`src/rtl/plcp_frame_tx_if.sv`:
```
// Bundles the frame request, PSDU pull handshake and serial output of plcp_frame_tx.
interface plcp_frame_tx_if;
  logic        Start;
  logic [3:0]  Rate;
  logic [11:0] Length;
  logic [6:0]  Seed;
  logic        Data_In;
  logic        Data_Req;
  logic        Output;
  logic        Busy;
  logic        Done;

  modport master (
    output Start, Rate, Length, Seed, Data_In,
    input  Data_Req, Output, Busy, Done
  );

  modport slave (
    input  Start, Rate, Length, Seed, Data_In,
    output Data_Req, Output, Busy, Done
  );
endinterface

```
`src/rtl/plcp_frame_tx.sv`:
```
// Serial 802.11a PLCP frame transmitter: preamble, SIGNAL, scrambled SERVICE/PSDU, tail.
module plcp_frame_tx #(
  parameter int unsigned PREAMBLE_BITS = 96
) (
  input logic           Clock,
  input logic           Reset,
  plcp_frame_tx_if.slave tx
);

  typedef enum logic [3:0] {
    IDLE, PREAMBLE, SIG_RATE, SIG_RESERVED, SIG_LENGTH, SIG_PARITY,
    SIG_TAIL, DATA_SERVICE, DATA_PSDU, DATA_TAIL, FINISH
  } state_t;

  // state_q names the field of the bit that the next edge will load into Output
  state_t      state_q, state_d;
  logic [6:0]  cnt_q, cnt_d;
  logic [14:0] psdu_q, psdu_d;
  logic [6:0]  scr_q, scr_d;
  logic [3:0]  rate_q, rate_d;
  logic [11:0] len_q, len_d;
  logic        out_q, out_d;
  logic        busy_q, busy_d;
  logic        done_q, done_d;
  logic        fb;
  logic [14:0] psdu_last;

  assign fb        = scr_q[6] ^ scr_q[3];
  assign psdu_last = {len_q, 3'b000} - 15'd1;

  always_ff @(posedge Clock or posedge Reset) begin
    if (Reset) begin
      state_q <= IDLE;
      cnt_q   <= '0;
      psdu_q  <= '0;
      scr_q   <= '0;
      rate_q  <= '0;
      len_q   <= '0;
      out_q   <= 1'b0;
      busy_q  <= 1'b0;
      done_q  <= 1'b0;
    end else begin
      state_q <= state_d;
      cnt_q   <= cnt_d;
      psdu_q  <= psdu_d;
      scr_q   <= scr_d;
      rate_q  <= rate_d;
      len_q   <= len_d;
      out_q   <= out_d;
      busy_q  <= busy_d;
      done_q  <= done_d;
    end
  end

  always_comb begin
    state_d = state_q;
    cnt_d   = cnt_q + 7'd1;
    psdu_d  = psdu_q;
    scr_d   = scr_q;
    rate_d  = rate_q;
    len_d   = len_q;
    out_d   = 1'b0;
    busy_d  = busy_q;
    done_d  = 1'b0;

    unique case (state_q)
      IDLE: begin
        cnt_d = '0;
        if (tx.Start) begin
          // Accepting edge already emits preamble bit 0, so counting resumes at 1
          rate_d  = tx.Rate;
          len_d   = tx.Length;
          scr_d   = (tx.Seed == 7'd0) ? 7'h7F : tx.Seed;
          out_d   = 1'b1;
          busy_d  = 1'b1;
          cnt_d   = 7'd1;
          state_d = PREAMBLE;
        end
      end
      PREAMBLE: begin
        out_d = ~cnt_q[0];
        if (cnt_q == 7'(PREAMBLE_BITS - 1)) begin
          cnt_d   = '0;
          state_d = SIG_RATE;
        end
      end
      SIG_RATE: begin
        out_d = rate_q[2'd3 - cnt_q[1:0]];
        if (cnt_q == 7'd3) begin
          cnt_d   = '0;
          state_d = SIG_RESERVED;
        end
      end
      SIG_RESERVED: begin
        cnt_d   = '0;
        state_d = SIG_LENGTH;
      end
      SIG_LENGTH: begin
        out_d = len_q[4'd11 - cnt_q[3:0]];
        if (cnt_q == 7'd11) begin
          cnt_d   = '0;
          state_d = SIG_PARITY;
        end
      end
      SIG_PARITY: begin
        out_d   = ^{rate_q, len_q};
        cnt_d   = '0;
        state_d = SIG_TAIL;
      end
      SIG_TAIL: begin
        if (cnt_q == 7'd5) begin
          cnt_d   = '0;
          state_d = DATA_SERVICE;
        end
      end
      DATA_SERVICE: begin
        out_d = fb;
        scr_d = {scr_q[5:0], fb};
        if (cnt_q == 7'd15) begin
          cnt_d   = '0;
          psdu_d  = '0;
          state_d = (len_q == 12'd0) ? DATA_TAIL : DATA_PSDU;
        end
      end
      DATA_PSDU: begin
        out_d  = tx.Data_In ^ fb;
        scr_d  = {scr_q[5:0], fb};
        cnt_d  = '0;
        psdu_d = psdu_q + 15'd1;
        if (psdu_q == psdu_last) state_d = DATA_TAIL;
      end
      DATA_TAIL: begin
        if (cnt_q == 7'd5) begin
          cnt_d   = '0;
          state_d = FINISH;
        end
      end
      FINISH: begin
        cnt_d   = '0;
        busy_d  = 1'b0;
        done_d  = 1'b1;
        state_d = IDLE;
      end
      default: begin
        cnt_d   = '0;
        state_d = IDLE;
      end
    endcase
  end

  assign tx.Data_Req = (state_q == DATA_PSDU);
  assign tx.Output   = out_q;
  assign tx.Busy     = busy_q;
  assign tx.Done     = done_q;

endmodule

```
`src/flat_wrapper.sv`:
```
// flat-port wrapper written by rule: the top's interface ports become plain ports
module plcp_frame_tx_flat 
#(
  parameter int unsigned PREAMBLE_BITS = 96
)
  (Clock, Reset, tx_Start, tx_Rate, tx_Length, tx_Seed, tx_Data_In, tx_Data_Req, tx_Output, tx_Busy, tx_Done);
  plcp_frame_tx_if tx_i ();
  input logic Clock;
  input logic Reset;
  input wire logic [$bits(tx_i.Start)-1:0] tx_Start;
  input wire logic [$bits(tx_i.Rate)-1:0] tx_Rate;
  input wire logic [$bits(tx_i.Length)-1:0] tx_Length;
  input wire logic [$bits(tx_i.Seed)-1:0] tx_Seed;
  input wire logic [$bits(tx_i.Data_In)-1:0] tx_Data_In;
  output wire logic [$bits(tx_i.Data_Req)-1:0] tx_Data_Req;
  output wire logic [$bits(tx_i.Output)-1:0] tx_Output;
  output wire logic [$bits(tx_i.Busy)-1:0] tx_Busy;
  output wire logic [$bits(tx_i.Done)-1:0] tx_Done;
  assign tx_i.Start = tx_Start;
  assign tx_i.Rate = tx_Rate;
  assign tx_i.Length = tx_Length;
  assign tx_i.Seed = tx_Seed;
  assign tx_i.Data_In = tx_Data_In;
  assign tx_Data_Req = tx_i.Data_Req;
  assign tx_Output = tx_i.Output;
  assign tx_Busy = tx_i.Busy;
  assign tx_Done = tx_i.Done;
  plcp_frame_tx #(.PREAMBLE_BITS(PREAMBLE_BITS)) u_core (.Clock(Clock), .Reset(Reset), .tx(tx_i));
endmodule
```
`config.mk`:
```
export PLATFORM = ihp-sg13g2
export DESIGN_NAME = plcp_frame_tx_flat
export DESIGN_NICKNAME = d
export VERILOG_FILES = /design/src/rtl/plcp_frame_tx_if.sv /design/src/rtl/plcp_frame_tx.sv /design/src/flat_wrapper.sv
export SDC_FILE = /design/constraint.sdc
export NUM_CORES = 1
export LEC_CHECK = 0
export ABC_AREA = 1
export BUFFER_PORTS_ARGS = -buffer_cell sg13g2_buf_2
export CAP_MARGIN = 40
export CORE_MARGIN = 22
export CORE_UTILIZATION = 40
export CTS_BUF_LIST = sg13g2_buf_16
export DETAILED_ROUTE_END_ITERATION = 12
export PLACE_DENSITY_LB_ADDON = 0.1
export SLEW_MARGIN = 25
export SYNTH_ARGS = -nofsm -noshare
export SYNTH_HDL_FRONTEND = slang
export SYNTH_SLANG_ARGS = --single-unit
export TNS_END_PERCENT = 30
```
`constraint.sdc`:
```
create_clock -name Clock -period 2.6 [get_ports Clock]
set_clock_uncertainty 0.05 [all_clocks]
set_input_delay 0.39 -clock Clock [delete_from_list [all_inputs] [get_ports Clock]]
set_output_delay 0.39 -clock Clock [all_outputs]
set_load 0.03 [all_outputs]
```
Yosys cells after proc, flatten, opt, wreduce, memory -nomap -nowiden:

Cells that the tools add are included.

* $add $sub $neg: 5
* bitwise logic cells: 3
* mux-type cells: 31
* reductions and logical operators: 14
* equal/unequal tests: 24
* $lt $le $gt $ge: 2

Operators by type and width (number)
* 7-bit 2-to-1 mux: 7
* 7-bit case mux with 6 select lines: 1
* 4-bit case mux with 10 select lines: 1
* 4-bit 2-to-1 mux: 8
* 15-bit case mux with 2 select lines: 1
* 4-bit by 3-bit equality test with 1-bit output, second input constant: 4
* 16-bit XOR reduction: 1
* 15-bit by 1-bit adder with 15-bit output, second input constant: 1
* 15-bit equality test: 1
* 15-bit 2-to-1 mux: 1
* 15-bit by 1-bit subtractor with 15-bit output, second input constant: 1
* 7-bit by 4-bit equality test with 1-bit output, second input constant: 2
* 2-bit by 1-bit != test with 1-bit output, second input constant: 7
* 7-bit case mux with 2 select lines: 1
* 4-bit equality test, second input constant: 3
* 12-bit logical NOT: 1
* 4-bit by 2-bit equality test with 1-bit output, second input constant: 2
* 2-bit AND reduction: 4
* 8-bit AND reduction: 1
* 7-bit by 1-bit adder with 7-bit output, second input constant: 1
* 7-bit by 2-bit equality test with 1-bit output, second input constant: 1
* 7-bit by 3-bit equality test with 1-bit output, second input constant: 1
* 7-bit equality test, second input constant: 1
* 7-bit logical NOT: 1
* other kinds (16): 26

* input port bits: 27
* word-level logic and storage cells: 88
* output and inout port bits: 4
* flip-flop bits (word level): 52

Depth between registers and ports, before layout:

Gate-level depths: netlist (run 1).

* word-level depth: 4
* depth in mapped cells: 15
* gate-level depth less buffers: 15

Worst setup path before layout (run 1):

OpenSTA, ideal clock, no wires.

* kind: flip-flop to flip-flop
* from: reg u_core.psdu_q[0]
* to: reg u_core.psdu_q[14]
* data required time: 2.432 ns
* cell stages (with the launch flop): 15
* path slack: 1.207 ns
* arrival time: 1.225 ns
* library setup time: 0.118 ns
* period minus slack after synthesis: 1.393 ns
* buffers on the path: 0
* cell sequence: dfrbpq_1 -> nand3_1 -> nor2_2 -> nand2_2 -> nor2_2 -> nand2_2 -> nor2_2 -> nand2_2 -> nor2_2 -> nand2_2 -> nor2_2 -> nand2_2 -> nand2_2 -> nand3_1 -> nor2b_1

* longest elaborated chain between the ends: 2

RTL lines
* start: declaration: line plcp_frame_tx.sv:18 `logic [14:0] psdu_q, psdu_d;`
* start signal: assignment: line plcp_frame_tx.sv:45 `psdu_q <= psdu_d;`
* 15-bit by 1-bit adder with 15-bit output: line plcp_frame_tx.sv:129 `psdu_d = psdu_q + 15'd1;`
* 15-bit case mux with 2 select lines: line plcp_frame_tx.sv:66 `unique case (state_q)`

No other way between the ends.
A chain may end at the register's enable or synchronous reset.

Final worst setup path (run 1):

* from: reg u_core.len_q[0]
* to: reg u_core.state_q[2]

* longest elaborated chain between the ends: 4

RTL lines
* start: declaration: line plcp_frame_tx.sv:21 `logic [11:0] len_q, len_d;`
* start signal: assignment: line plcp_frame_tx.sv:48 `len_q <= len_d;`
* 15-bit by 1-bit subtractor with 15-bit output: line plcp_frame_tx.sv:29 `assign psdu_last = {len_q, 3'b000} - 15'd1;`
* 15-bit equality test: line plcp_frame_tx.sv:130 `if (psdu_q == psdu_last) state_d = DATA_TAIL;`
* 2-bit by 1-bit != test with 1-bit output (no source line)
* 8-bit AND reduction (no source line)
* end signal: assignment: line plcp_frame_tx.sv:43 `state_q <= state_d;`
* end: declaration: line plcp_frame_tx.sv:16 `state_t state_q, state_d;`

No other way between the ends.

==> results of run 1 <==
-- final cells by class --
class	count	area, um^2
clock buffers	9	408
clock inverters	4	21.8
fillers	864	7490
inverters	56	305
multi-input cells	298	2860
flip-flops and latches	52	2550
repair buffers	44	374
-- per-stage QoR --
| stage | instances | util, % |
|---|---|---|
| 2_1_floorplan | 411 | - |
| 3_3_place_gp | 450 | 43.5 |
| 3_5_place_dp | 450 | 43.5 |
| 4_1_cts | 463 | 46.5 |
| 5_1_grt | 463 | 46.5 |
| 6_report | 463 | 46.5 |
-- sequential cells by signal, summed over array words and instances (netlist names) --
register / flops
u_core.state_q: 4
u_core.rate_q: 4
u_core.len_q: 12
u_core.tx.Output: 1
u_core.psdu_q: 15
u_core.tx.Busy: 1
u_core.cnt_q: 7
u_core.tx.Done: 1
u_core.scr_q: 7
-- metal layers --
layer | vias up | wire [um] | track usage (%)
Metal5 | - | 0 | 0
Metal4 | 0 | 192 | 0.103
Metal2 | 1185 | 5660 | 13.9
Metal1 | 1468 | - | -
Metal3 | 21 | 4430 | 8.67
-- cell usage in the layout, fill, tap and decap left out, drive strengths merged --
master / count
nand2: 86
inv: 60
buf: 53
dfrbpq: 52
nor2: 43
nand3: 31
a21oi: 27
xnor2: 27
o21ai: 26
mux2: 12
nand2b: 11
a22oi: 9
nor3: 8
nor2b: 6
xor2: 4
a21o: 2
nand4: 2
nand3b: 2
and2: 1
nor4: 1
-- worst register-to-register path, stage delays in order, from the launching register on --
cell and delay (ns):
dfrbpq_1 0.24, nor2_2 0.13, nand3_1 0.14, nor2b_1 0.13, nand2_2 0.10, nor2_2 0.08, xnor2_1 0.11, xnor2_1 0.11
nand3_1 0.13, nand2_2 0.08, nand2_1 0.12, nand2_1 0.06, nand2_1 0.05
-- kinds of logic (layout without fill, tap and decap cells) --
kind of cell | count (synthesis) | after routing | share of synthesized area, %
AO/OA/AOI/OAI | 64 | 64 | 10.5
XOR/XNOR | 31 | 31 | 7.82
buffers and inverters | 61 | 113 | 5.99
flip-flops | 52 | 52 | 44.3
multiplexers | 12 | 12 | 3.78
AND/OR/NAND/NOR | 191 | 191 | 27.6
-- power by group through the flow --
stage / sequential, mW / clock [mW] / combinational [mW]
final: 1.60 / 0.743 / 1.17
after CTS: 1.60 / 0.756 / 1.18
after detailed placement: 1.61 / 0 / 1.17
after floorplan: 1.56 / 0 / 0.935
after global routing: 1.63 / 0.784 / 1.33
after global placement: 1.61 / 0 / 1.17
-- final timing paths --
path	endpoint	cells after the start
worst max-delay path	u_core.state_q[2]	12
worst min-delay path	u_core.tx.Busy	2
worst max register to register	u_core.state_q[2]	12
worst min register to register	u_core.tx.Busy	2
max in group asynchronous	u_core.len_q[11]	4
min in group asynchronous	u_core.psdu_q[1]	2
==> results_dict.tcl, run 1 <==
set metrics [dict create \
    status "finished clean" \
    postCtsHoldBufs 0 \
    ys_ff_latch 52 \
    syn-cell-area_um2 5760 \
    die_x_um 164 \
    syn2layout_area_growth_pct 13.3 \
    synthMostInstantiatedCell "nand2_1" \
    diodes 0 \
    pwr-share-clk_pct 21.2 \
    post-cts-setup-buffer-count 0 \
    slew_headroom_pct 88.9 \
    max_cap_viol_count 0 \
    avgSynthCellArea_um2 14.0 \
    worst_setup_path_start_kind "flip-flop" \
    hp-class "flip-flop to flip-flop" \
    clkTransAtPathRegs_ns 0.02 \
    drv_fanout 0 \
    setup_viol 0 \
    cts_root_buffer "buf_16" \
    crit_fanout 5 \
    setup_tns_ns 0 \
    placed_area_um2 6090 \
    hpwlAfterDp_um 8260 \
    htree_levels 3 \
    yosys_warnings 1 \
    worst_pin_slew_ns 0.278 \
    final_max_slew_viol_count 0 \
    ys_top_cells_by_count "nand2_1 (77), inv_1 (56), dfrbpq_1 (52), nor2_1 (32), nand3_1 (31)" \
    p_int_mw 2.47 \
    ys_dominant_reg_cell "dfrbpq_1" \
    wire_per_inst_um 22.2 \
    grt_pass1_vias 2813 \
    clk_latency_ns 0.16 \
    antenna_found_initial 0 \
    clk_path_buf_depth 2 \
    antenna_left 0 \
    yosys.area.top_type_share_pct 44.3 \
    path_common_cell "nand2_1" \
    grt.overflow.total 0 \
    crit_type "flip-flop to flip-flop" \
    syn-num-nets 438 \
    worst_hold_slack_ns 0.247 \
    io_buffer_count 30 \
    min_period_ns 1.65 \
    total_leakage_power_nw 496 \
    power_mw 3.51 \
    rows 31 \
    path_cells "nor2_2 -> nand3_1 -> nor2b_1 -> nand2_2 -> nor2_2 -> xnor2_1 -> xnor2_1 -> nand3_1 -> nand2_2 -> nand2_1 -> nand2_1 -> nand2_1" \
    cts_tree "built" \
    final_layout_size_suffix_gt1_share_pct 13.0 \
    critPathTopFamily "simple AND/OR/NAND/NOR gates" \
    cts_made_buffers 9 \
    swShare_pct 29.6 \
    coreArea_um2 14000 \
    rsz0062_at_grt "false" \
    ctsResizeCount 0 \
    fin_nets 488 \
    synth_top_cell_by_area "dfrbpq_1" \
    drc 0 \
    cellPowerDensity_nw_per_um2 538 \
    ios 31 \
    die_h_um 164 \
    grtUsageTotal_pct 5.51 \
    firstDrtPassIters 5 \
    seq_power_share_pct 45.6 \
    initial_core_util_pct 41.1 \
    wirelength_um 10300 \
    synth_cell_types 24 \
    fmax_mhz 607 \
    cp-end-kind "flip-flop" \
    place_worst_setup_slack_ns 0.929 \
    synthCells 411 \
    die_area_um2 26900 \
    grt_max_degree 9 \
    worst_ep_required_time_ns 2.59 \
    ir_worst_vdd_mv 30.4 \
    via_per_inst 5.78 \
    hp-start "u_core.tx.Busy" \
    hold_viol 0 \
    pwr-share-comb_pct 33.3 \
    grt_pass1_wl_um 16700 \
    vias 2674 \
    tapCellCount 0 \
    fin_crit_sh_pct 63.4 \
    setup_ws_ns 0.951 \
    drt_iter0_markers 117 \
    synth-seq-area-share_pct 44.3 \
    crit_start "u_core.len_q[0]" \
    cts_sinks 52 \
    worst-path-buf-inv 0 \
    reg2reg_slack_ns 0.95 \
    switchingPower_mw 1.04 \
    slowest_delay_ns 0.24 \
    crit_path_top_delay_cell "dfrbpq_1" \
    place.gp.congestion 0.493 \
    r2r_start "u_core.len_q[0]" \
    synthTopCellsByArea "dfrbpq_1 (44%), nand2_1 (9.7%), xnor2_1 (6.8%)" \
    finalInstanceArea_um2 6520 \
    cp.arrival_ns 1.64 \
]
Power figures use the tool's default switching activity.
==> inputs of run 2 (changes only) <==
==> constraint.sdc (replaced) <==
create_clock -name Clock -period 1.6 [get_ports Clock]
set_clock_uncertainty 0.05 [all_clocks]
set_input_delay 0.24 -clock Clock [delete_from_list [all_inputs] [get_ports Clock]]
set_output_delay 0.24 -clock Clock [all_outputs]
set_load 0.03 [all_outputs]
==> run 2 against run 1 <==
Final area grew 5.2%. Fmax is 7.2% higher. Power grew 67%. Routed wire length increased by 5.2%. Die area unchanged. Clock power is 63% higher. First-iteration DRC count shrank 28%. Sequential share of layout area fell by 1.8 points. Critical path type unchanged. Largest power group unchanged.
==> results_dict.tcl, run 2 (synthesis gave the netlist of run 1 again) <==
set metrics [dict create \
    status "finished clean" \
    worst-r2r-cell-count 15 \
    final_max_slew_viol_count 0 \
    worst_pin_slew_ns 0.261 \
    wire_per_inst_um 21.6 \
    worst_hold_slack_ns 0.214 \
    min_period_ns 1.54 \
    reg2reg_slack_ns 0.06 \
    grt.overflow.total 0 \
    diodes 0 \
    r2r_end "u_core.psdu_q[14]" \
    place.gp.congestion 0.492 \
    clk_path_buf_depth 2 \
    drt_iter0_markers 84 \
    cts_root_buffer "buf_16" \
    wirelength_um 10800 \
    die_x_um 164 \
    fillCellCount 873 \
    die_h_um 164 \
    hpwlAfterDp_um 8440 \
    cts_made_buffers 9 \
    grt_max_degree 9 \
    crit_type "flip-flop to flip-flop" \
    fin_util_pct 49.0 \
    coreArea_um2 14000 \
    crit_fanout 4 \
    ir_worst_vdd_mv 35.5 \
    wirelength_metal2_um 6200 \
    hold_depth 3 \
    regMostFlops "u_core.psdu_q" \
    drv_fanout 0 \
    clk_latency_ns 0.16 \
    die_area_um2 26900 \
    hold_end "u_core.rate_q[0]" \
    firstDrtPassIters 4 \
    ios 31 \
    r2r_start "u_core.psdu_q[2]" \
    drc 0 \
    setup_ws_ns 0.0628 \
    initial_core_util_pct 41.1 \
    hold_viol 0 \
    htree_levels 3 \
    placed_area_um2 6240 \
    fin_crit_sh_pct 96.1 \
    metal3_length_um 4410 \
    worst_setup_path_start_kind "flip-flop" \
    total_leakage_power_nw 473 \
    hp-start "tx_Rate[0]" \
    power_mw 5.85 \
    wl_metal4_um 212 \
    tapCellCount 0 \
    fmax_mhz 651 \
    cts_sinks 52 \
    layout_common_cells "nand2_1 (73), inv_1 (60), dfrbpq_1 (48)" \
    clkTransAtPathRegs_ns 0.02 \
    via_per_inst 5.52 \
    antenna_left 0 \
    fin_nets 525 \
    grt_pass1_wl_um 17000 \
    cp.arrival_ns 1.52 \
    worst_ep_required_time_ns 1.59 \
    cellPowerDensity_nw_per_um2 853 \
    layout_commonest_cell "nand2_1" \
    cp-end-kind "flip-flop" \
    multi_input_area_um2 2900 \
    slew_headroom_pct 89.6 \
    grtUsageTotal_pct 5.60 \
    vias 2758 \
    place_worst_setup_slack_ns 0.0141 \
    syn2layout_area_growth_pct 19.2 \
    regArea_um2 2550 \
    cts_tree "built" \
    io_buffer_count 30 \
    top_regs "u_core.psdu_q (15), u_core.len_q (12)" \
    postCtsHoldBufs 0 \
    rsz0062_at_grt "true" \
    largest_reg_flops 15 \
    grt_pass1_vias 2829 \
    max_cap_viol_count 0 \
    rows 31 \
    antenna_found_initial 0 \
    hp-class "input port to flip-flop" \
    final_layout_size_suffix_gt1_share_pct 15.6 \
    setup_viol 0 \
    finalInstanceArea_um2 6860 \
]
## run 2: stage by stage
stage / setup TNS (ns) / std cells
floorplan: 0 / 411
global placement: 0 / 468
detailed placement: 0 / 468
CTS: 0 / 481
global route: -0.187 / 500
finish: 0 / 500
## run 2: cell type report
class                      instances  share of cell area (%)
clock buffer                       9                    5.95
clock inverter                     4                   0.317
inverter                          56                    4.44
multi-input combinational        298                    42.2
sequential                        52                    37.2
timing repair buffer              81                    9.79
## run 2: worst max path at each step
| stage | endpoint | startpoint | slack [ns] | cells past startpoint |
|---|---|---|---|---|
| 6_report | u_core.psdu_q[14] | u_core.psdu_q[2] | 0.06 | 15 |
| 5_1_grt | u_core.psdu_q[14] | u_core.psdu_q[1] | -0.06 | 15 |
| 4_1_cts | u_core.psdu_q[14] | u_core.psdu_q[1] | 0.0009 | 14 |
| 3_5_place_dp | u_core.state_q[1] | u_core.len_q[1] | 0.01 | 14 |
| 3_3_place_gp | u_core.state_q[0] | u_core.len_q[1] | 0.04 | 14 |
| 2_1_floorplan | u_core.cnt_q[0] | Reset | 0.19 | 1 |
## run 2: metal layers
metal / global-route usage, % / share of wire (%) / up-vias
Metal5: 0 / 0 / -
Metal4: 0 / 2.0 / 0
Metal3: 8.46 / 41 / 23
Metal2: 14.7 / 57 / 1193
Metal1: - / - / 1542
## run 2: power by group
| part | switching, mW | total [mW] | internal, mW |
|---|---|---|---|
| combinational | 1.15 | 2.10 | 0.954 |
| sequential | 0.203 | 2.54 | 2.34 |
| clock | 0.387 | 1.21 | 0.825 |
| total | 1.74 | 5.85 | 4.12 |
## run 2: worst max-delay path, cell delays in order (launching register included)
cell      delay (ns)
dfrbpq_2        0.18
nand3_1         0.09
buf_4           0.10
nor2_2          0.08
nand2_2         0.08
nor2_2          0.08
nand2_2         0.07
nor2_2          0.08
nand2_2         0.07
nor2_2          0.08
nand2_2         0.07
nor2_2          0.10
nand2_2         0.07
nor2_2          0.07
a21oi_2         0.06
nor2b_1         0.06
## run 2: what timing repair did
item,4_1_cts,5_1_grt
gates resized for setup,0,15
setup buffers,0,19
endpoints found under the setup margin,0,8
==> inputs of run 3 (changes only) <==
--- a/config.mk
+++ b/config.mk
@@ -8,8 +8,10 @@
 export ABC_AREA = 1
 export BUFFER_PORTS_ARGS = -buffer_cell sg13g2_buf_2
 export CAP_MARGIN = 40
+export CELL_PAD_IN_SITES_DETAIL_PLACEMENT = 1
+export CELL_PAD_IN_SITES_GLOBAL_PLACEMENT = 2
 export CORE_MARGIN = 22
-export CORE_UTILIZATION = 40
+export CORE_UTILIZATION = 38
 export CTS_BUF_LIST = sg13g2_buf_16
 export DETAILED_ROUTE_END_ITERATION = 12
 export PLACE_DENSITY_LB_ADDON = 0.1
==> run 3 against run 2 <==
Die area is 3.8% higher. Clock-buffer cell count unchanged. Routed wire length increased by 12%. Via count grew 2.8%. Power rose by 1.4%. Non-clock buffer count rose by 10. Sequential share of layout area down 0.39 points. Largest power group unchanged. Sequential power barely moved.
==> results_dict.tcl, run 3 (synthesis gave the netlist of run 1 again) <==
set metrics [dict create \
    grt.overflow.total 0 \
    die_x_um 167 \
    drt_iter0_markers 70 \
    die_h_um 167 \
    final_layout_size_suffix_gt1_share_pct 17.1 \
    hpwlAfterDp_um 9500 \
    wire_per_inst_um 23.7 \
    antenna_found_initial 0 \
    initial_core_util_pct 38.7 \
    grt_max_degree 9 \
    max_cap_viol_count 0 \
    fin_crit_sh_pct 95.6 \
    clkTransAtPathRegs_ns 0.02 \
    fin_nets 535 \
    swShare_pct 30.4 \
    rows 32 \
    drv_fanout 0 \
    pwr-share-comb_pct 36.3 \
    endpoint "u_core.state_q[0]" \
    top_regs "u_core.psdu_q (15), u_core.len_q (12)" \
    switchingPower_mw 1.81 \
    crit_start "u_core.len_q[0]" \
    seq_power_share_pct 43.0 \
    largest_reg_flops 15 \
    die_area_um2 27900 \
    rsz0062_at_grt "true" \
    metal3_length_um 4950 \
    pwr-share-clk_pct 20.7 \
    worst_pin_slew_ns 0.291 \
    cp-end-kind "flip-flop" \
    antenna_left 0 \
    p_int_mw 4.13 \
    setup_ws_ns 0.0709 \
    crit_type "flip-flop to flip-flop" \
    wirelength_um 12100 \
    hold_viol 0 \
    hp-class "input port to flip-flop" \
    worst_ep_required_time_ns 1.60 \
    coreArea_um2 14900 \
    vias 2834 \
    final_max_slew_viol_count 0 \
    cp.arrival_ns 1.52 \
    crit_fanout 5 \
    place_worst_setup_slack_ns 0.00195 \
    drc 0 \
    reg2reg_slack_ns 0.07 \
    regMostFlops "u_core.psdu_q" \
    grtUsageTotal_pct 5.95 \
    worst_hold_slack_ns 0.205 \
    diodes 0 \
    cts_made_buffers 9 \
    grt_pass1_vias 3153 \
    wl_metal4_um 49 \
    clk_path_buf_depth 2 \
    slew_headroom_pct 88.4 \
    cts_tree "built" \
    htree_levels 3 \
    clk_latency_ns 0.16 \
    cellPowerDensity_nw_per_um2 855 \
    min_period_ns 1.53 \
    total_leakage_power_nw 479 \
    wirelength_metal2_um 7090 \
    power_mw 5.93 \
    status "finished clean" \
    place.gp.congestion 0.486 \
    setup_viol 0 \
    ios 31 \
    io_buffer_count 30 \
    tapCellCount 0 \
    worst_setup_path_start_kind "flip-flop" \
    fmax_mhz 654 \
    r2r_end "u_core.state_q[0]" \
    worst-r2r-cell-count 15 \
    layout_common_cells "nand2_1 (69), inv_1 (59), buf_1 (52)" \
    syn2layout_area_growth_pct 20.5 \
    cts_root_buffer "buf_16" \
    ir_worst_vdd_mv 9.37 \
    firstDrtPassIters 4 \
    layout_commonest_cell "nand2_1" \
    grt_pass1_wl_um 19100 \
    r2r_start "u_core.len_q[0]" \
    cts_sinks 52 \
    via_per_inst 5.56 \
]
-- run 3: repair_timing --
item	CTS	global route
gates resized for setup	1	18
hold buffers	0	0
endpoints found under the setup margin	3	8
setup buffers	0	20
gates cloned	0	0
pin swaps	1	16
-- run 3: worst min path at each step --
stage	to	cells past startpoint	from	slack, ns
finish	u_core.len_q[8]	3	tx_Length[8]	0.20
detailed placement	u_core.tx.Busy	2	u_core.tx.Busy	0.24
floorplan	u_core.psdu_q[2]	2	u_core.psdu_q[2]	0.23
global route	u_core.len_q[5]	2	tx_Length[5]	0.20
global placement	u_core.tx.Busy	2	u_core.tx.Busy	0.23
CTS	u_core.len_q[8]	3	tx_Length[8]	0.19
-- run 3: worst max-delay path, cell delays in order, from the launching register on --
cell,delay [ns]
dfrbpq_2,0.19
nor2_2,0.11
buf_1,0.11
nand2_2,0.08
nor2b_2,0.10
nand2_2,0.07
nand2_2,0.04
nand3_1,0.07
nand2_1,0.05
nand3_1,0.10
nor2b_2,0.06
nand3_1,0.10
nand2_2,0.09
nand2_2,0.09
nand2_1,0.04
nand2_1,0.04
-- run 3: area by class of cell --
type                       count  area (um^2)
inverter                      56          307
multi-input combinational    298         2910
timing repair buffer          91          737
fill                        1087         7930
clock buffer                   9          408
sequential                    52         2560
clock inverter                 4         21.8
-- run 3: power groups by stage --
| stage | logic (mW) | clock network, mW | registers [mW] |
|---|---|---|---|
| after global placement | 2.07 | 0 | 2.56 |
| final | 2.15 | 1.23 | 2.55 |
| after floorplan | 1.52 | 0 | 2.54 |
| after global routing | 2.42 | 1.29 | 2.59 |
| after detailed placement | 2.09 | 0 | 2.56 |
| after CTS | 2.11 | 1.25 | 2.55 |
-- run 3: layer usage --
layer	vias to the layer above	global-route usage, %	part of all wire [%]
Metal2	1257	15.6	59
Metal5	-	0	0
Metal3	11	8.97	41
Metal1	1566	-	-
Metal4	0	0	0.41
-- run 3: stage by stage --
stage | TNS, ns | cells | area, um^2 | util, %
floorplan | 0 | 411 | 5760 | -
global placement | 0 | 477 | 6300 | 42.4
detailed placement | 0 | 477 | 6300 | 42.4
CTS | 0 | 490 | 6730 | 45.3
global route | -0.438 | 510 | 6940 | 46.7
finish | 0 | 510 | 6940 | 46.7
